**src/rtl/cdb_arbiter_pkg.sv**
```systemverilog
// cdb_arbiter_pkg: shared widths, grant encoding and arbitration helpers
// for the common data bus arbiter. The optional round-robin policy is
// selected with the CDB_RR_EN macro in cdb_arbiter.sv.
package cdb_arbiter_pkg;

  // Core-wide defaults for the ROB index and result widths.
  localparam int ROB_IDX_WIDTH = 4;
  localparam int DATA_WIDTH    = 32;

  // One-bit source encoding used by the round-robin history bit.
  localparam logic CDB_SRC_ALU = 1'b0;
  localparam logic CDB_SRC_LSB = 1'b1;

  // Per-cycle grant decision.
  typedef enum logic [1:0] {
    GRANT_NONE = 2'b00,
    GRANT_ALU  = 2'b01,
    GRANT_LSB  = 2'b10
  } grant_e;

  // Fixed priority: loads win so their dependents wake up sooner.
  function automatic grant_e pick_fixed(input logic alu_v, input logic lsb_v);
    grant_e g;
    case ({lsb_v, alu_v})
      2'b11:   g = GRANT_LSB;
      2'b10:   g = GRANT_LSB;
      2'b01:   g = GRANT_ALU;
      default: g = GRANT_NONE;
    endcase
    return g;
  endfunction

  // Round robin: on a tie the source that did not win last time goes first.
  function automatic grant_e pick_rr(input logic alu_v, input logic lsb_v,
                                     input logic last_grant);
    grant_e g;
    case ({lsb_v, alu_v})
      2'b11:   g = (last_grant == CDB_SRC_LSB) ? GRANT_ALU : GRANT_LSB;
      2'b10:   g = GRANT_LSB;
      2'b01:   g = GRANT_ALU;
      default: g = GRANT_NONE;
    endcase
    return g;
  endfunction

endpackage

```
**src/rtl/cdb_fifo.sv**
```systemverilog
// cdb_fifo: small power-of-two result FIFO feeding one CDB source.
// Push, pop and flush all take effect only while rdy_in is high; flush
// wins over push/pop so rollback never leaves a stale entry behind.
module cdb_fifo
  import cdb_arbiter_pkg::*;
#(
  parameter int DEPTH = 2,
  parameter int WIDTH = ROB_IDX_WIDTH + DATA_WIDTH,
  localparam int PTR_W = $clog2(DEPTH),
  localparam int CNT_W = PTR_W + 1
) (
  input  logic             clk,
  input  logic             rst_in,
  input  logic             rdy_in,
  input  logic             flush,
  input  logic             push,
  input  logic [WIDTH-1:0] push_data,
  input  logic             pop,
  output logic [WIDTH-1:0] head,
  output logic [CNT_W-1:0] count,
  output logic             full
);

  logic [WIDTH-1:0] mem_r [DEPTH];
  logic [PTR_W-1:0] rd_ptr_r;
  logic [PTR_W-1:0] wr_ptr_r;
  logic [CNT_W-1:0] count_r;
  logic             do_push_s;
  logic             do_pop_s;

  // Qualify requests: nothing moves while frozen or flushing, and the
  // occupancy guards keep a misbehaving producer from corrupting state.
  always_comb begin
    do_push_s = 1'b0;
    do_pop_s  = 1'b0;
    if (rdy_in && !flush) begin
      do_push_s = push && (count_r != CNT_W'(DEPTH));
      do_pop_s  = pop && (count_r != {CNT_W{1'b0}});
    end else begin
      do_push_s = 1'b0;
      do_pop_s  = 1'b0;
    end
  end

  // Entry storage; only the slot under the write pointer changes.
  always_ff @(posedge clk) begin
    if (do_push_s) begin
      mem_r[wr_ptr_r] <= push_data;
    end
  end

  // Pointers wrap naturally at DEPTH; count tracks occupancy 0..DEPTH.
  always_ff @(posedge clk) begin
    if (rst_in) begin
      rd_ptr_r <= {PTR_W{1'b0}};
      wr_ptr_r <= {PTR_W{1'b0}};
      count_r  <= {CNT_W{1'b0}};
    end else if (rdy_in && flush) begin
      rd_ptr_r <= {PTR_W{1'b0}};
      wr_ptr_r <= {PTR_W{1'b0}};
      count_r  <= {CNT_W{1'b0}};
    end else begin
      if (do_push_s) begin
        wr_ptr_r <= wr_ptr_r + PTR_W'(1);
      end
      if (do_pop_s) begin
        rd_ptr_r <= rd_ptr_r + PTR_W'(1);
      end
      case ({do_push_s, do_pop_s})
        2'b10:   count_r <= count_r + CNT_W'(1);
        2'b01:   count_r <= count_r - CNT_W'(1);
        default: count_r <= count_r;
      endcase
    end
  end

  assign head  = mem_r[rd_ptr_r];
  assign count = count_r;
  assign full  = (count_r == CNT_W'(DEPTH));

endmodule

```
**src/rtl/cdb_arbiter.sv**
```systemverilog
// cdb_arbiter: shares one common data bus between the ALU and the LSB.
// Each source has a cdb_fifo; an empty FIFO lets its incoming result
// bypass straight to arbitration. One winner per cycle is registered onto
// the CDB. Define CDB_RR_EN for round-robin arbitration; otherwise the
// LSB has fixed priority over the ALU.
module cdb_arbiter
  import cdb_arbiter_pkg::*;
#(
  parameter int ROB_IDX_W = ROB_IDX_WIDTH,
  parameter int DATA_W    = DATA_WIDTH,
  parameter int DEPTH     = 2
) (
  input  logic                 clk,
  input  logic                 rst_in,
  input  logic                 rdy_in,
  input  logic                 roll_back,
  input  logic                 alu_en,
  input  logic [ROB_IDX_W-1:0] alu_rob_idx,
  input  logic [DATA_W-1:0]    alu_val,
  output logic                 alu_stall,
  input  logic                 lsb_en,
  input  logic [ROB_IDX_W-1:0] lsb_rob_idx,
  input  logic [DATA_W-1:0]    lsb_val,
  output logic                 lsb_stall,
  output logic                 cdb_en,
  output logic [ROB_IDX_W-1:0] cdb_rob_idx,
  output logic [DATA_W-1:0]    cdb_val
);

  localparam int ENT_W = ROB_IDX_W + DATA_W;
  localparam int CNT_W = $clog2(DEPTH) + 1;

  logic [ENT_W-1:0] alu_head_s;
  logic [ENT_W-1:0] lsb_head_s;
  logic [ENT_W-1:0] alu_cand_s;
  logic [ENT_W-1:0] lsb_cand_s;
  logic [CNT_W-1:0] alu_count_s;
  logic [CNT_W-1:0] lsb_count_s;
  logic             alu_full_s;
  logic             lsb_full_s;
  logic             alu_empty_s;
  logic             lsb_empty_s;
  logic             alu_cand_v_s;
  logic             lsb_cand_v_s;
  logic             alu_push_s;
  logic             lsb_push_s;
  logic             alu_pop_s;
  logic             lsb_pop_s;
  grant_e           grant_s;

  cdb_fifo #(
    .DEPTH (DEPTH),
    .WIDTH (ENT_W)
  ) u_alu_fifo (
    .clk       (clk),
    .rst_in    (rst_in),
    .rdy_in    (rdy_in),
    .flush     (roll_back),
    .push      (alu_push_s),
    .push_data ({alu_rob_idx, alu_val}),
    .pop       (alu_pop_s),
    .head      (alu_head_s),
    .count     (alu_count_s),
    .full      (alu_full_s)
  );

  cdb_fifo #(
    .DEPTH (DEPTH),
    .WIDTH (ENT_W)
  ) u_lsb_fifo (
    .clk       (clk),
    .rst_in    (rst_in),
    .rdy_in    (rdy_in),
    .flush     (roll_back),
    .push      (lsb_push_s),
    .push_data ({lsb_rob_idx, lsb_val}),
    .pop       (lsb_pop_s),
    .head      (lsb_head_s),
    .count     (lsb_count_s),
    .full      (lsb_full_s)
  );

  // Stall is a pure decode of the registered count: no credit for a pop
  // happening in the same cycle.
  assign alu_stall = alu_full_s;
  assign lsb_stall = lsb_full_s;

  // Per-source candidate: FIFO head when occupied, else the incoming bypass.
  always_comb begin
    alu_empty_s = (alu_count_s == {CNT_W{1'b0}});
    lsb_empty_s = (lsb_count_s == {CNT_W{1'b0}});
    if (alu_empty_s) begin
      alu_cand_v_s = alu_en;
      alu_cand_s   = {alu_rob_idx, alu_val};
    end else begin
      alu_cand_v_s = 1'b1;
      alu_cand_s   = alu_head_s;
    end
    if (lsb_empty_s) begin
      lsb_cand_v_s = lsb_en;
      lsb_cand_s   = {lsb_rob_idx, lsb_val};
    end else begin
      lsb_cand_v_s = 1'b1;
      lsb_cand_s   = lsb_head_s;
    end
  end

`ifdef CDB_RR_EN
  logic last_grant_r;

  // Remember the last winner; reset/rollback leaves the LSB favoured.
  always_ff @(posedge clk) begin
    if (rst_in) begin
      last_grant_r <= CDB_SRC_ALU;
    end else if (rdy_in) begin
      if (roll_back) begin
        last_grant_r <= CDB_SRC_ALU;
      end else begin
        case (grant_s)
          GRANT_ALU: last_grant_r <= CDB_SRC_ALU;
          GRANT_LSB: last_grant_r <= CDB_SRC_LSB;
          default:   last_grant_r <= last_grant_r;
        endcase
      end
    end
  end

  // Round-robin grant; nothing is granted while frozen or rolling back.
  always_comb begin
    grant_s = GRANT_NONE;
    if (rdy_in && !roll_back) begin
      grant_s = pick_rr(alu_cand_v_s, lsb_cand_v_s, last_grant_r);
    end else begin
      grant_s = GRANT_NONE;
    end
  end
`else
  // Fixed-priority grant; nothing is granted while frozen or rolling back.
  always_comb begin
    grant_s = GRANT_NONE;
    if (rdy_in && !roll_back) begin
      grant_s = pick_fixed(alu_cand_v_s, lsb_cand_v_s);
    end else begin
      grant_s = GRANT_NONE;
    end
  end
`endif

  // Pop the winner's head, or bypass it; any accepted loser is buffered.
  always_comb begin
    alu_pop_s  = (grant_s == GRANT_ALU) && !alu_empty_s;
    lsb_pop_s  = (grant_s == GRANT_LSB) && !lsb_empty_s;
    alu_push_s = alu_en && !alu_full_s && !((grant_s == GRANT_ALU) && alu_empty_s);
    lsb_push_s = lsb_en && !lsb_full_s && !((grant_s == GRANT_LSB) && lsb_empty_s);
  end

  // CDB output registers; index/value hold when there is nothing to send.
  always_ff @(posedge clk) begin
    if (rst_in) begin
      cdb_en      <= 1'b0;
      cdb_rob_idx <= {ROB_IDX_W{1'b0}};
      cdb_val     <= {DATA_W{1'b0}};
    end else if (rdy_in) begin
      if (roll_back) begin
        cdb_en <= 1'b0;
      end else begin
        case (grant_s)
          GRANT_ALU: begin
            cdb_en      <= 1'b1;
            cdb_rob_idx <= alu_cand_s[ENT_W-1 -: ROB_IDX_W];
            cdb_val     <= alu_cand_s[DATA_W-1:0];
          end
          GRANT_LSB: begin
            cdb_en      <= 1'b1;
            cdb_rob_idx <= lsb_cand_s[ENT_W-1 -: ROB_IDX_W];
            cdb_val     <= lsb_cand_s[DATA_W-1:0];
          end
          default: cdb_en <= 1'b0;
        endcase
      end
    end
  end

endmodule

```
**config.mk**
```make
export PLATFORM = asap7
export DESIGN_NAME = cdb_arbiter
export DESIGN_NICKNAME = d
export VERILOG_FILES = /design/src/rtl/cdb_arbiter_pkg.sv /design/src/rtl/cdb_fifo.sv /design/src/rtl/cdb_arbiter.sv
export SDC_FILE = /design/constraint.sdc
export NUM_CORES = 1
export LEC_CHECK = 0
export BUFFER_PORTS_ARGS = -buffer_cell BUFx4_ASAP7_75t_R
export CAP_MARGIN = 0
export CORE_MARGIN = 0.75
export CORE_UTILIZATION = 35
export CORNER = BC
export CTS_CLUSTER_SIZE = 24
export DETAILED_ROUTE_END_ITERATION = 10
export PLACE_DENSITY = 0.57
export SYNTH_ARGS = -nofsm -noshare
export SYNTH_HDL_FRONTEND = slang
export SYNTH_SLANG_ARGS = --single-unit
export TNS_END_PERCENT = 5
```
**constraint.sdc**
```tcl
# times in ps, capacitances in fF
create_clock -name clk -period 210 [get_ports clk]
set_input_delay 10.5 -clock clk [delete_from_list [all_inputs] [get_ports clk]]
set_output_delay 10.5 -clock clk [all_outputs]
set_load 10 [all_outputs]
```
**asap7_excerpts/config.mk**
```make
# Some lines of asap7/config.mk
# The design's config.mk overrides what is set with ?=.
export DONT_USE_CELLS          = *x1p*_ASAP7* *xp*_ASAP7*
export DONT_USE_CELLS          += SDF* ICG*
export MIN_ROUTING_LAYER       ?= M2
export MIN_CLK_ROUTING_LAYER   ?= M4
export MAX_ROUTING_LAYER       ?= M7
```
**asap7_excerpts/tech.lef**
```lef
# Some lines of asap7/lef/asap7_tech_1x_201209.lef
LAYER M2
  TYPE ROUTING ;
  DIRECTION HORIZONTAL ;
  WIDTH 0.018 ;
  PITCH 0.045 0.036 ;
END M2
LAYER M3
  TYPE ROUTING ;
  DIRECTION VERTICAL ;
  PITCH 0.036 ;
  WIDTH 0.018 ;
END M3
LAYER M4
  TYPE ROUTING ;
  DIRECTION HORIZONTAL ;
  PITCH 0.048 ;
  WIDTH 0.024 ;
END M4
LAYER M5
  TYPE ROUTING ;
  DIRECTION VERTICAL ;
  PITCH 0.048 ;
  WIDTH 0.024 ;
END M5
LAYER M6
  TYPE ROUTING ;
  DIRECTION HORIZONTAL ;
  PITCH 0.064 ;
  WIDTH 0.032 ;
END M6
LAYER M7
  TYPE ROUTING ;
  DIRECTION VERTICAL ;
  PITCH 0.064 ;
  WIDTH 0.032 ;
  TYPE ROUTING ;
  DIRECTION VERTICAL ;
END M7
# Some lines of asap7/lef/asap7sc7p5t_28_R_1x_220121a.lef
SITE asap7sc7p5t
  CLASS CORE ;
  SIZE 0.054 BY 0.270 ;
END asap7sc7p5t
```
**asap7_excerpts/setRC.tcl**
```tcl
# Some lines of asap7/setRC.tcl
# kohm/um and fF/um, for estimates until the routed wires are extracted.
set_layer_rc -layer M2 -resistance 4.62311E-02 -capacitance 1.84542E-01
set_layer_rc -layer M3 -resistance 3.63251E-02 -capacitance 1.53955E-01
set_layer_rc -layer M4 -resistance 2.03083E-02 -capacitance 1.89434E-01
set_layer_rc -layer M5 -resistance 1.93005E-02 -capacitance 1.71593E-01
set_layer_rc -layer M6 -resistance 1.18619E-02 -capacitance 1.76146E-01
set_layer_rc -layer M7 -resistance 1.25311E-02 -capacitance 1.47030E-01
set_wire_rc -signal -resistance 3.23151E-02 -capacitance 1.73323E-01
set_wire_rc -clock -resistance 5.13971E-02 -capacitance 1.44549E-01
```
**asap7_excerpts/cells.lib**
```liberty
/* Parts of the Liberty data used for synthesis and timing (excerpt, values as in the source).
   Cells: for some kinds of gate, the type with the most total area after synthesis of run 1. It
   also covers part of the worst setup path after synthesis of run 1. Some of that path's arcs have
   their delay table, with only the index points near the path's slews and loads. Where several
   tables fit an arc's edges, the slowest sets its delay; tables that set no delay on this path are
   left out. Units and nominal conditions, the same in each file, are given once. Everything else is
   left out. */
/* asap7/lib/NLDM/asap7sc7p5t_AO_RVT_FF_nldm_211120.lib.gz */
library (asap7sc7p5t_AO_RVT_FF_nldm_211120) {
  delay_model : table_lookup;
  capacitive_load_unit (1,ff);
  leakage_power_unit : "1pW";
  time_unit : "1ps";
  voltage_unit : "1V";
  input_threshold_pct_fall : 50;
  input_threshold_pct_rise : 50;
  nom_temperature : 0;
  nom_voltage : 0.77;
  output_threshold_pct_fall : 50;
  output_threshold_pct_rise : 50;
  slew_lower_threshold_pct_fall : 10;
  slew_lower_threshold_pct_rise : 10;
  slew_upper_threshold_pct_fall : 90;
  slew_upper_threshold_pct_rise : 90;
  operating_conditions (PVT_0P77V_0C) {
    process : 1;
    temperature : 0;
    voltage : 0.77;
  }
  cell (AO21x1_ASAP7_75t_R) {
    area : 0.08748;
    leakage_power () {
      value : 82.0151;
    }
    pin (Y) {
      direction : output;
      function : "(A1 * A2) + (B)";
    }
    pin (A1) {
      direction : input;
      capacitance : 0.620008;
    }
    pin (A2) {
      direction : input;
      capacitance : 0.634173;
    }
    pin (B) {
      direction : input;
      capacitance : 0.634463;
    }
  }
}
/* asap7/lib/NLDM/asap7sc7p5t_INVBUF_RVT_FF_nldm_220122.lib.gz */
library (asap7sc7p5t_INVBUF_RVT_FF_nldm_211120) {
  lu_table_template (delay_template_7x7_x1) {
    variable_1 : input_net_transition;
    variable_2 : total_output_net_capacitance;
  }
  cell (BUFx6f_ASAP7_75t_R) {
    area : 0.1458;
    pin (Y) {
      direction : output;
      function : "A";
      timing () {
        related_pin : "A";
        timing_sense : positive_unate;
        timing_type : combinational;
        cell_fall (delay_template_7x7_x1) {
          index_1 ("10, 20");
          index_2 ("5.76, 11.52, 23.04, 46.08");
          values ( \
            "14.9841, 17.745, 22.5971, 31.841", \
            "18.0847, 20.795, 25.6444, 34.9128" \
          );
        }
      }
    }
    pin (A) {
      direction : input;
      capacitance : 1.33316;
    }
  }
  cell (INVx1_ASAP7_75t_R) {
    area : 0.04374;
    pin (Y) {
      direction : output;
      function : "!A";
      timing () {
        related_pin : "A";
        timing_sense : negative_unate;
        timing_type : combinational;
        cell_rise (delay_template_7x7_x1) {
          index_1 ("20, 40");
          index_2 ("2.88, 5.76");
          values ( \
            "16.0743, 23.6779", \
            "21.4407, 30.6086" \
          );
        }
      }
    }
    pin (A) {
      direction : input;
      capacitance : 0.683716;
    }
  }
}
/* asap7/lib/NLDM/asap7sc7p5t_OA_RVT_FF_nldm_211120.lib.gz */
library (asap7sc7p5t_OA_RVT_FF_nldm_211120) {
  lu_table_template (delay_template_7x7_x1) {
    variable_1 : input_net_transition;
    variable_2 : total_output_net_capacitance;
  }
  cell (OA21x2_ASAP7_75t_R) {
    area : 0.10206;
    pin (Y) {
      direction : output;
      function : "(A1 * B) + (A2 * B)";
      timing () {
        related_pin : "B";
        timing_sense : positive_unate;
        timing_type : combinational;
        when : "(A1 * !A2)";
        cell_rise (delay_template_7x7_x1) {
          index_1 ("5, 10, 20");
          index_2 ("1.44, 2.88, 5.76");
          values ( \
            "16.2206, 18.7715, 23.1502", \
            "17.1387, 19.688, 24.067", \
            "18.9316, 21.4773, 25.8598" \
          );
        }
      }
    }
    pin (A1) {
      direction : input;
      capacitance : 0.618357;
    }
    pin (A2) {
      direction : input;
      capacitance : 0.64849;
    }
    pin (B) {
      direction : input;
      capacitance : 0.636321;
    }
  }
}
/* asap7/lib/NLDM/asap7sc7p5t_SIMPLE_RVT_FF_nldm_211120.lib.gz */
library (asap7sc7p5t_SIMPLE_RVT_FF_nldm_250407) {
  lu_table_template (delay_template_7x7) {
    variable_1 : input_net_transition;
    variable_2 : total_output_net_capacitance;
  }
  cell (NAND2x1_ASAP7_75t_R) {
    area : 0.08748;
    cell_leakage_power : 73.0228;
    leakage_power () {
      value : 73.0228;
    }
    pin (Y) {
      direction : output;
      function : "(!A) + (!B)";
      timing () {
        related_pin : "B";
        timing_sense : negative_unate;
        timing_type : combinational;
        cell_rise (delay_template_7x7) {
          index_1 ("10, 20, 40");
          index_2 ("0.72, 1.44, 2.88");
          values ( \
            "7.80387, 9.91639, 13.8902", \
            "10.0462, 12.84, 17.2648", \
            "13.3297, 16.99, 22.7989" \
          );
        }
      }
    }
    pin (A) {
      direction : input;
      capacitance : 1.07898;
    }
    pin (B) {
      direction : input;
      capacitance : 1.08055;
    }
  }
  cell (NOR2x2_ASAP7_75t_R) {
    area : 0.1458;
    pin (Y) {
      direction : output;
      function : "(!A * !B)";
      timing () {
        related_pin : "A";
        timing_sense : negative_unate;
        timing_type : combinational;
        cell_fall (delay_template_7x7) {
          index_1 ("20, 40");
          index_2 ("5.76, 11.52");
          values ( \
            "16.8879, 23.7455", \
            "21.8272, 29.9906" \
          );
        }
      }
    }
    pin (A) {
      direction : input;
      capacitance : 2.10831;
    }
    pin (B) {
      direction : input;
      capacitance : 2.22658;
    }
  }
  cell (OR5x1_ASAP7_75t_R) {
    area : 0.11664;
    pin (Y) {
      direction : output;
      function : "(A) + (B) + (C) + (D) + (E)";
      timing () {
        related_pin : "C";
        timing_sense : positive_unate;
        timing_type : combinational;
        cell_fall (delay_template_7x7) {
          index_1 ("10, 20, 40, 80");
          index_2 ("0.72, 1.44");
          values ( \
            "30.6795, 33.8577", \
            "32.4741, 35.6496", \
            "35.7405, 38.9704", \
            "40.6715, 43.9765" \
          );
        }
      }
    }
    pin (A) {
      direction : input;
      capacitance : 0.56734;
    }
    pin (B) {
      direction : input;
      capacitance : 0.522478;
    }
    pin (C) {
      direction : input;
      capacitance : 0.520474;
    }
    pin (D) {
      direction : input;
      capacitance : 0.52088;
    }
    pin (E) {
      direction : input;
      capacitance : 0.561649;
    }
  }
}
/* asap7/lib/NLDM/asap7sc7p5t_SEQ_RVT_FF_nldm_220123.lib */
library (asap7sc7p5t_SEQ_RVT_FF_nldm_220123) {
  cell (DFFHQNx1_ASAP7_75t_R) {
    area : 0.2916;
    leakage_power () {
      value : 150.698;
    }
    pin (QN) {
      direction : output;
      function : "IQN";
    }
    pin (CLK) {
      direction : input;
      capacitance : 0.52201;
    }
    pin (D) {
      direction : input;
      capacitance : 0.62135;
    }
    ff (IQN,IQNN) {
      clocked_on : "CLK";
      next_state : "!D";
    }
  }
}
```
# == Cells and area after synthesis of run 1, for the excerpt's cell types ==
# synth_cells_by_type
lib_cell,n,total_area_um2
DFFHQNx1,191,55.696
AO21x1,164,14.347
NAND2x1,103,9.010
OA21x2,83,8.471
INVx1,118,5.161
BUFx6f,7,1.021
NOR2x2,1,0.146
OR5x1,1,0.117
other types (21),360,36.727
all cells,1028,130.695

# == Worst setup path after synthesis of run 1, arc by arc ==
# OpenSTA, ideal clock, no wires.
# synth_path_start
kind,reg-to-reg
launch_clk_at_ps,0.0
# synth_path_arcs
lib_cell,arc,edge_in_out,input_transition_ps,fanout,load_fF,cell_delay_ps,t_out_ps
DFFHQNx1,CLK->QN,rise->fall,0.0,5,5.11,46.9,46.9
INVx1,A->Y,fall->rise,35.2,4,3.84,23.1,70.0
NOR2x2,A->Y,rise->fall,30.3,3,11.14,26.5,96.5
OR5x1,C->Y,fall->fall,35.5,1,1.33,37.7,134.2
BUFx6f,A->Y,fall->fall,15.0,10,14.44,20.5,154.7
BUFx6f,A->Y,fall->fall,15.8,10,7.79,17.7,172.4
NAND2x1,B->Y,fall->rise,10.2,1,0.64,7.6,180.0
OA21x2,B->Y,rise->rise,12.0,1,0.62,16.1,196.1
# synth_capture
arrival_ps,196.1
t_required_ps,195.0
setup_slack_ps,-1.1

==> out/metrics.cfg, run 1 <==
[detailed_routing]
drtIter0Drc = 183
routedWlPerCell_um = 1.84
vias_per_cell = 6.39
drt-pass1-iter-count = 4
via_count = 10100
ant_nets = 0
drc_errors = 0
routed_wl_um = 2910

[global_routing]
grt_pass1_wl_um = 4540
grt_pass1_vias = 9389
overflow = 0
grt_usage_pct = 8.14
grt_start_max_net_pins = 51

[place]
place_congestion = 0.539
place_inst = 1244
place_hpwl_um = 1910
placed_area_um2 = 143
io_buffers = 116

[yosys]
synth_warnings = 1
async_reset_ff_share_pct = 0
synth_top_flop_cell = DFFHQNx1
syn_nets = 1106
yosysSeqAreaShare_pct = 42.6
synth_cell_types = 29
syn-cell-area_um2 = 131
netlist_instances = 1028
ys_ff_latch = 191
synth_area_per_cell_um2 = 0.127

[clock_network]
clock_path_buffers = 2
clockRootBuffer = BUFx4
clk-insertion-delay-late_ps = 64
htree_levels = 4
cts_buffers = 17
cts_tree = built
cts_sinks = 191
path_clk_slew_ps = 14

[die]
placementRows = 71
initial_utilization_pct = 35.4
die_y_um = 20.8
core-area_um2 = 370
fp.dieW_um = 20.8
io_pins = 117
fp.dieArea_um2 = 434

[worst_setup_path]
crit_path_end_kind = flop
critPathRequiredTime_ps = 268
arrival_ps = 269
critPathMaxStageDelay_ps = 45
crit_path_start_kind = flop
cp_slowest_cell = DFFHQNx1
path_cells = BUFx3, NAND2x2, OR3x1, AND4x2, BUFx10, NOR2x1, AO21x1, BUFx2
cp_num_buf_inv = 3
path_max_fanout = 26
critPathKind = reg2reg
crit_family = simple AND/OR/NAND/NOR gates

[outcome]
violations = setup timing
status = complete, but fails checks

[sta]
worst_clock_skew_ps = 4.51
hold_viol = 0
slew_headroom_pct = 73.0
maxSlewViolCount = 0
worstMarginPinSlew_ps = 86.4
fin_crit_sh_pct = 100
grt_setup_unrepaired = true
final.min_clock_period_ps = 211
setup_tns_ps = -2.04
setup_ws_ps = -0.939
max_freq_mhz = 4740
setup_viol = 3

[finish]
syn_to_final_growth_pct = 31.5
num-nets-final = 1500
n_antenna_cell = 0
final_cell_count_no_fill = 1577
drive_above_1_share_pct = 49.5
postLayoutCellArea_um2 = 172

[flow_run]
cap_viol_max_count = 0

[pwr]
leakagePower_nw = 117
power.share.switching_pct = 24.5
p_int_w = 0.00271
power_density_nw_per_um2 = 20900
comb_power_share_pct = 18.6
clkPwrFrac_pct = 36.1
switchingPower_w = 0.000881
ir_drop_uv = 6620
seqPwrFrac_pct = 45.3

[min_path]
hp-class = in2reg

layer usage:
| metal | vias up | routed length, µm | global-route usage, % |
|---|---|---|---|
| M5 | 0 | 71 | 2.22 |
| M6 | 0 | 0 | 0 |
| M7 | - | 0 | 0 |
| M1 | 4205 | - | - |
| M3 | 357 | 1340 | 15.3 |
| M4 | 92 | 139 | 1.52 |
| M2 | 5422 | 1360 | 20.8 |
final timing paths:
path         depth (start not counted)  slack [ps]                                end                         startpoint
min reg2reg                          2          45  u_alu_fifo.mem_r[1][16]$_DFFE_PP_  u_alu_fifo.mem_r[1][16]$_DFFE_PP_
max                                  8        -0.9  u_alu_fifo.mem_r[0][12]$_DFFE_PP_   u_alu_fifo.count[0]$_SDFFE_PP0P_
min                                  5           3  u_lsb_fifo.mem_r[0][11]$_DFFE_PP_                        lsb_val[11]
max reg2reg                          8        -0.9  u_alu_fifo.mem_r[0][12]$_DFFE_PP_   u_alu_fifo.count[0]$_SDFFE_PP0P_
area by class of cell:
class	count	area, µm²
fill	1995	198
clock buffer	27	5.76
timing repair buffer	452	37.8
tap	142	4.14
clock inverter	5	0.365
multi-input combinational	641	62.8
sequential	191	55.7
inverter	119	5.23
registers in the layout, indices dropped and copies added (netlist names), named ones only:
name,flops
u_alu_fifo.count,2
u_alu_fifo.mem_r,72
u_lsb_fifo.count,2
u_lsb_fifo.rd_ptr_r,1
cdb_en,1
cdb_val,32
u_alu_fifo.wr_ptr_r,1
u_alu_fifo.rd_ptr_r,1
u_lsb_fifo.mem_r,72
u_lsb_fifo.wr_ptr_r,1
cdb_rob_idx,4
power groups by stage:
| stage | Sequential (W) | Clock (W) | Combinational [W] |
|---|---|---|---|
| global route | 0.00163 | 0.00135 | 0.000699 |
| global placement | 0.00167 | 0 | 0.000510 |
| finish | 0.00163 | 0.00130 | 0.000669 |
| floorplan | 0.00167 | 0 | 0.000387 |
| detailed placement | 0.00167 | 0 | 0.000512 |
| CTS | 0.00163 | 0.00132 | 0.000650 |
repair_timing:
| action | in CTS | in global routing |
|---|---|---|
| setup buffers | 0 | 1 |
| setup endpoints to repair | 0 | 24 |
| hold buffers | 256 | 44 |
| resized for setup | 0 | 6 |
| endpoints found under the hold margin | 191 | 60 |
cell usage after synthesis, drive strengths merged, types with 7 or more instances:
master	instances	share of area [%]
AO21	164	11
NOR2	94	6.3
BUF	77	5.5
AO32	9	0.80
OA22	27	3.0
OA21	83	6.5
OA211	63	5.6
AND2	37	2.6
NAND2	104	7.0
INV	119	4.0
AOI21	38	3.4
DFFHQN	191	43
OR3	7	0.47
worst reg2reg max path, stage delays in order, from the launching register on:
cell and delay, ps:
DFFHQNx1 45, BUFx3 20, NAND2x2 11, OR3x1 16
AND4x2 34, BUFx10 24, NOR2x1 25, AO21x1 17
BUFx2 14
cells in the final DEF (no fill, tap or decap):
cell type  synthesis  layout
BUFx2             45     304
DFFHQNx1         191     188
AO21x1           164     164
INVx1            118     117
BUFx4              0     117
NAND2x1          103     102
NOR2x1            93      93
OA21x2            83      83
OA211x2           63      63
AOI21x1           38      38
AND2x2            35      35
OA22x2            27      27
BUFx3             18      22
BUFx10             0      17
BUFx6f             7      12
AO32x1             9       9
OR3x1              7       7
INVx3              0       5
BUFx24             0       4
AND4x1             5       3
AND3x1             3       3
DFFHQNx2           0       3
INVx2              1       2
AND2x4             2       2
AND4x2             0       2
NAND2x2            1       2
OR2x2              2       2
XOR2x2             2       2
NOR2x2             1       1
OR5x2              0       1
AND5x1             1       1
XNOR2x2            1       1
BUFx4f             3       1
BUFx12             0       1
BUFx12f            3       1
cell families (layout without fill, tap and decap cells):
family	count (synthesis)	after routing	synth area share, %
AO/OA/AOI/OAI	384	384	30.3
AND/OR/NAND/NOR	254	254	17.3
buffers and inverters	196	603	9.45
flip-flops	191	191	42.6
XOR/XNOR	3	3	0.368
stage by stage:
stage               hold WS, ps  power (W)  utilization (%)  worst slack, ps
finish                     3.01    0.00360             46.5           -0.939
global route             0.0355    0.00368             46.5            -3.86
CTS                       -34.8    0.00360             45.5             1.16
detailed placement         33.1    0.00219             38.8             10.7
global placement           32.9    0.00218             38.8             12.1
floorplan                  14.1    0.00205                -             7.47
(Power assumes the default switching activity.)
==> inputs of run 2 (changes only) <==
--- a/config.mk
+++ b/config.mk
@@ -12,7 +12,7 @@
 export CORNER = BC
 export CTS_CLUSTER_SIZE = 24
 export DETAILED_ROUTE_END_ITERATION = 10
-export PLACE_DENSITY = 0.57
+export PLACE_DENSITY = 0.62
 export SYNTH_ARGS = -nofsm -noshare
 export SYNTH_HDL_FRONTEND = slang
 export SYNTH_SLANG_ARGS = --single-unit
==> run 2 against run 1 <==
Against the previous run: the run now ends clean; sequential power about the same; critical path depth down 1; critical path type unchanged; first-iteration DRC count up 3.3%; setup slack better by 2.6 ps; global-route usage about the same; cell area up 0.36%; worst hold slack worse by 2.0 ps; wire length up 0.55%; critical endpoint is now u_alu_fifo.mem_r[1][11]$_DFFE_PP_.
==> out/metrics.cfg, run 2 (synthesis results as in run 1) <==
[outcome]
status = finished clean

[detailed_routing]
ant_nets = 0
routed_wl_um = 2920
vias_per_cell = 6.49
wl_m4_um = 213
wl_m3_um = 1310
drtIter0Drc = 189
routedWlPerCell_um = 1.85
drt-pass1-iter-count = 6
wl_m2_um = 1330
via_count = 10300
drc_errors = 0

[pwr]
seqPwrFrac_pct = 46.1
clkPwrFrac_pct = 35.1
leakagePower_nw = 117
switchingPower_w = 0.000931
comb_power_share_pct = 18.8
p_int_w = 0.00260
power_density_nw_per_um2 = 20500
power.share.switching_pct = 26.4
ir_drop_uv = 7550

[worst_setup_path]
critPathRequiredTime_ps = 264
critPathKind = reg2reg
r2r_slack_ps = 2
reg2reg_depth = 7
timing.rr.start = u_alu_fifo.count[1]$_SDFFE_PP0P_
r2r_end = u_alu_fifo.mem_r[1][11]$_DFFE_PP_
arrival_ps = 263
crit_path_end_kind = flop
crit_path_start_kind = flop
path_max_fanout = 19

[die]
placementRows = 71
core-area_um2 = 370
fp.dieArea_um2 = 434
die_y_um = 20.8
fp.dieW_um = 20.8
io_pins = 117
initial_utilization_pct = 35.4

[place]
io_buffers = 116
place_congestion = 0.563
place_hpwl_um = 1950

[global_routing]
grt_usage_pct = 8.15
grt_start_max_net_pins = 41
overflow = 0
grt_pass1_wl_um = 4560
grt_pass1_vias = 9185

[finish]
largestRegisters = u_alu_fifo.mem_r: 72 flops, u_lsb_fifo.mem_r: 72 flops, cdb_val: 32 flops
n_antenna_cell = 0
final_common_cell = BUFx2
syn_to_final_growth_pct = 31.9
drive_above_1_share_pct = 49.6
num-nets-final = 1506
final_cell_mix = 304 x BUFx2, 188 x DFFHQNx1, 164 x AO21x1
fillers = 1970

[min_path]
hold_start = lsb_val[4]
hp-class = in2reg
holdPathStages = 4
min_delay_worst_endpoint = cdb_val[4]$_SDFFE_PP0P_

[sta]
fin_crit_sh_pct = 99.2
setup_viol = 0
whs_ps = 0.986
worst_clock_skew_ps = 6.49
hold_viol = 0
maxSlewViolCount = 0
max_freq_mhz = 4800
final.min_clock_period_ps = 208
grt_setup_unrepaired = false
worstMarginPinSlew_ps = 79.9
slew_headroom_pct = 75.0
setup_tns_ps = 0

[flow_run]
cap_viol_max_count = 0

[clock_network]
path_clk_slew_ps = 16
clk-insertion-delay-late_ps = 67
cts_buffers = 17
cts_sinks = 191
clock_path_buffers = 2
clockRootBuffer = BUFx4
cts_tree = built
htree_levels = 4

==> run 2: cell count changes in the layout (fill, tap and decap cells not counted), sizes merged <==
| cell | delta |
|---|---|
| INV | +2 |
| BUF | +1 |
| CKINVDC | +3 |
==> run 2: repair_timing <==
action / in CTS / in global routing
gates resized for setup: 0 / 2
hold endpoints to repair: 191 / 61
hold buffers: 256 / 48
setup buffers: 0 / 3
setup endpoints to repair: 0 / 14
==> run 2: worst max path at each step <==
stage | startpoint | endpoint | slack [ps] | cells past startpoint
2_1_floorplan | u_alu_fifo.count[0]$_SDFFE_PP0P_ | u_alu_fifo.mem_r[1][26]$_DFFE_PP_ | 7 | 7
3_3_place_gp | u_alu_fifo.count[1]$_SDFFE_PP0P_ | u_alu_fifo.mem_r[0][13]$_DFFE_PP_ | 11 | 7
3_5_place_dp | u_alu_fifo.count[1]$_SDFFE_PP0P_ | u_alu_fifo.mem_r[0][17]$_DFFE_PP_ | 9 | 7
4_1_cts | u_alu_fifo.count[1]$_SDFFE_PP0P_ | u_alu_fifo.mem_r[0][16]$_DFFE_PP_ | 2 | 8
5_1_grt | u_alu_fifo.count[1]$_SDFFE_PP0P_ | u_alu_fifo.mem_r[1][11]$_DFFE_PP_ | 0.3 | 7
6_report | u_alu_fifo.count[1]$_SDFFE_PP0P_ | u_alu_fifo.mem_r[1][11]$_DFFE_PP_ | 2 | 7
==> run 2: through the flow <==
stage          total power [W]  worst slack, ps  cells  utilization [%]  area [µm²]
4_1_cts                0.00352             1.61   1532             45.6         169
6_report               0.00353             1.64   1583             46.7         172
5_1_grt                0.00362            0.274   1583             46.7         172
3_3_place_gp           0.00218             11.1   1244             38.9         144
3_5_place_dp           0.00219             8.96   1244             38.9         144
2_1_floorplan          0.00205             7.47   1028                -         131
==> run 2: power by group through the flow <==
stage	Clock [W]	Sequential (W)	Combinational (W)
3_5_place_dp	0	0.00167	0.000512
4_1_cts	0.00125	0.00163	0.000640
3_3_place_gp	0	0.00167	0.000510
6_report	0.00124	0.00163	0.000664
5_1_grt	0.00129	0.00163	0.000693
2_1_floorplan	0	0.00167	0.000387
==> run 2: per-layer routing <==
layer | vias to the layer above | track usage [%]
M5 | 2 | 1.89
M3 | 467 | 14.9
M1 | 4217 | -
M4 | 91 | 1.99
M2 | 5502 | 21.2
M7 | - | 0
M6 | 0 | 0
==> run 2: area by class of cell <==
| type | instances | area [µm²] | area share [%] |
|---|---|---|---|
| multi-input cells | 641 | 62.7 | 36.4 |
| repair buffers | 458 | 38.3 | 22.2 |
| flip-flops and latches | 191 | 55.7 | 32.3 |
| inverters | 119 | 5.23 | 3.04 |
| clock buffers | 22 | 4.71 | 2.73 |
| well taps | 142 | 4.14 | 2.40 |
| clock inverters | 10 | 1.65 | 0.955 |
==> run 2: worst max-delay path, cell delays in order (launching register included) <==
cell      delay [ps]
DFFHQNx1          41
BUFx3             17
AND2x4            13
AND4x1            14
OR5x2             48
BUFx6f            21
NAND2x1           13
OA21x2            17
==> inputs of run 3 (changes only) <==
==> constraint.sdc (replaced) <==
# times in ps, capacitances in fF
create_clock -name clk -period 210 [get_ports clk]
set_input_delay 42 -clock clk [delete_from_list [all_inputs] [get_ports clk]]
set_output_delay 42 -clock clk [all_outputs]
set_load 10 [all_outputs]
==> run 3 against run 2 <==
Against the previous run: critical path depth shrank 4; flip-flop and latch count is the same; core utilization shrank 4.5 points; wire length shrank 8.8%; sequential power is essentially flat; non-clock buffer count shrank 228; final cell count shrank 14%; register-to-register slack gained 7 ps; maximum frequency grew 3.0%; largest power group unchanged.
==> out/metrics.cfg, run 3 (synthesis results as in run 1) <==
[detailed_routing]
drt-pass1-iter-count = 4
routedWlPerCell_um = 1.97
vias_per_cell = 6.72
drc_errors = 0
routed_wl_um = 2660
via_count = 9103
drtIter0Drc = 189
ant_nets = 0

[place]
placed_area_um2 = 144
place_hpwl_um = 1910
place_congestion = 0.541
io_buffers = 116

[clock_network]
path_clk_slew_ps = 16
cts_tree = built
clockRootBuffer = BUFx4
htree_levels = 4
clk-insertion-delay-late_ps = 67
clock_path_buffers = 2
cts_sinks = 191
cts_buffers = 17

[pwr]
comb_power_share_pct = 16.2
p_total_w = 0.00336
power.share.switching_pct = 26.6
leakagePower_nw = 105
clkPwrFrac_pct = 35.5
power_density_nw_per_um2 = 21600
p_int_w = 0.00247
seqPwrFrac_pct = 48.3
ir_drop_uv = 6430
switchingPower_w = 0.000896

[sta]
maxSlewViolCount = 0
hold_viol = 0
slew_headroom_pct = 70.8
fin_crit_sh_pct = 96.3
worst_clock_skew_ps = 5.83
grt_setup_unrepaired = false
setup_tns_ps = 0
final.min_clock_period_ps = 202
max_freq_mhz = 4950
worstMarginPinSlew_ps = 93.3
setup_viol = 0

[die]
fp.dieW_um = 20.8
fp.dieArea_um2 = 434
placementRows = 71
core-area_um2 = 370
initial_utilization_pct = 35.4
die_y_um = 20.8
io_pins = 117

[worst_setup_path]
cp-startpoint = u_lsb_fifo.count[1]$_SDFFE_PP0P_
cp_slowest_cell = DFFHQNx1
crit_family = flip-flops
crit_path_end_kind = output pin
cp_num_buf_inv = 2
arrival_ps = 160
path_max_fanout = 4
crit_path_start_kind = flop
path_cells = INVx1, AND2x2, BUFx6f
critPathRequiredTime_ps = 168
critPathMaxStageDelay_ps = 46
timing.rr.start = u_alu_fifo.count[1]$_SDFFE_PP0P_
r2r_slack_ps = 9
r2r_end = u_alu_fifo.mem_r[1][10]$_DFFE_PP_
reg2reg_depth = 7
critPathKind = reg2out
cp_num_cells = 3

[min_path]
hp-class = in2reg
min_delay_worst_endpoint = u_alu_fifo.mem_r[0][27]$_DFFE_PP_
holdPathStages = 3
hold_start = alu_val[27]

[finish]
final_common_cell = DFFHQNx1
num-nets-final = 1278
final_cell_mix = 189 x DFFHQNx1, 164 x AO21x1, 117 x INVx1
post-route-util_pct = 42.2
drive_above_1_share_pct = 40.1
postLayoutCellArea_um2 = 156
syn_to_final_growth_pct = 19.2
n_antenna_cell = 0
largestRegisters = u_alu_fifo.mem_r: 72 flops, u_lsb_fifo.mem_r: 72 flops, cdb_val: 32 flops

[outcome]
status = finished clean

[global_routing]
grt_usage_pct = 7.54
grt_start_max_net_pins = 49
grt_pass1_wl_um = 4200
grt_pass1_vias = 8539
overflow = 0

[flow_run]
cap_viol_max_count = 0

## run 3: cell count changes in the layout (fill, tap and decap cells not counted), moves of 2 or more
cell and delta:
BUFx2 -232, BUFx4 -2, BUFx4f -2, BUFx6f +7
INVx3 +3
## run 3: how the worst max path moves through the flow
stage / to
final: lsb_stall
after CTS: u_alu_fifo.mem_r[0][12]$_DFFE_PP_
after floorplan: u_alu_fifo.mem_r[1][26]$_DFFE_PP_
after detailed placement: u_alu_fifo.mem_r[1][10]$_DFFE_PP_
after global routing: alu_stall
after global placement: u_alu_fifo.mem_r[1][12]$_DFFE_PP_
## run 3: layout make-up
type	count	area [µm²]
clock buffer	20	4.36
clock inverter	12	1.56
fill	1893	214
inverter	119	5.23
multi-input combinational	641	62.7
sequential	191	55.7
tap	142	4.14
timing repair buffer	230	22.1
## run 3: what timing repair did
action	4_1_cts	5_1_grt
endpoints found under the setup margin	2	17
setup buffers	1	2
gates resized for setup	2	2
pin swaps	0	1
endpoints found under the hold margin	117	0
hold buffers	72	0
cloned	0	0
## run 3: tightest hold or removal path: stages
cell and delay, ps:
BUFx2 11, BUFx4 18, AO21x1 15
## run 3: layer usage
layer	part of all wire [%]	up-vias	wire, µm	track usage [%]
M5	3.1	0	83	2.10
M2	46	4905	1220	19.2
M6	0	0	0	0
M1	-	3761	-	-
M3	45	342	1210	13.9
M7	0	-	0	0
M4	5.7	95	152	1.83
## run 3: per-stage QoR
step / hold WS [ps] / worst slack, ps / cells
6_report: 6.11 / 7.79 / 1355
5_1_grt: 3.39 / 1.19 / 1355
4_1_cts: 5.24 / 4.87 / 1353
3_5_place_dp: 44.7 / -3.44 / 1248
3_3_place_gp: 44.8 / -2.49 / 1248
2_1_floorplan: 43.8 / 7.47 / 1028
## run 3: power groups by stage
stage                     Clock (W)  Combinational, W  Sequential, W
after floorplan                   0          0.000387        0.00167
after global placement            0          0.000511        0.00167
after detailed placement          0          0.000514        0.00167
after CTS                   0.00121          0.000547        0.00163
after global routing        0.00125          0.000569        0.00163
final                       0.00119          0.000544        0.00163
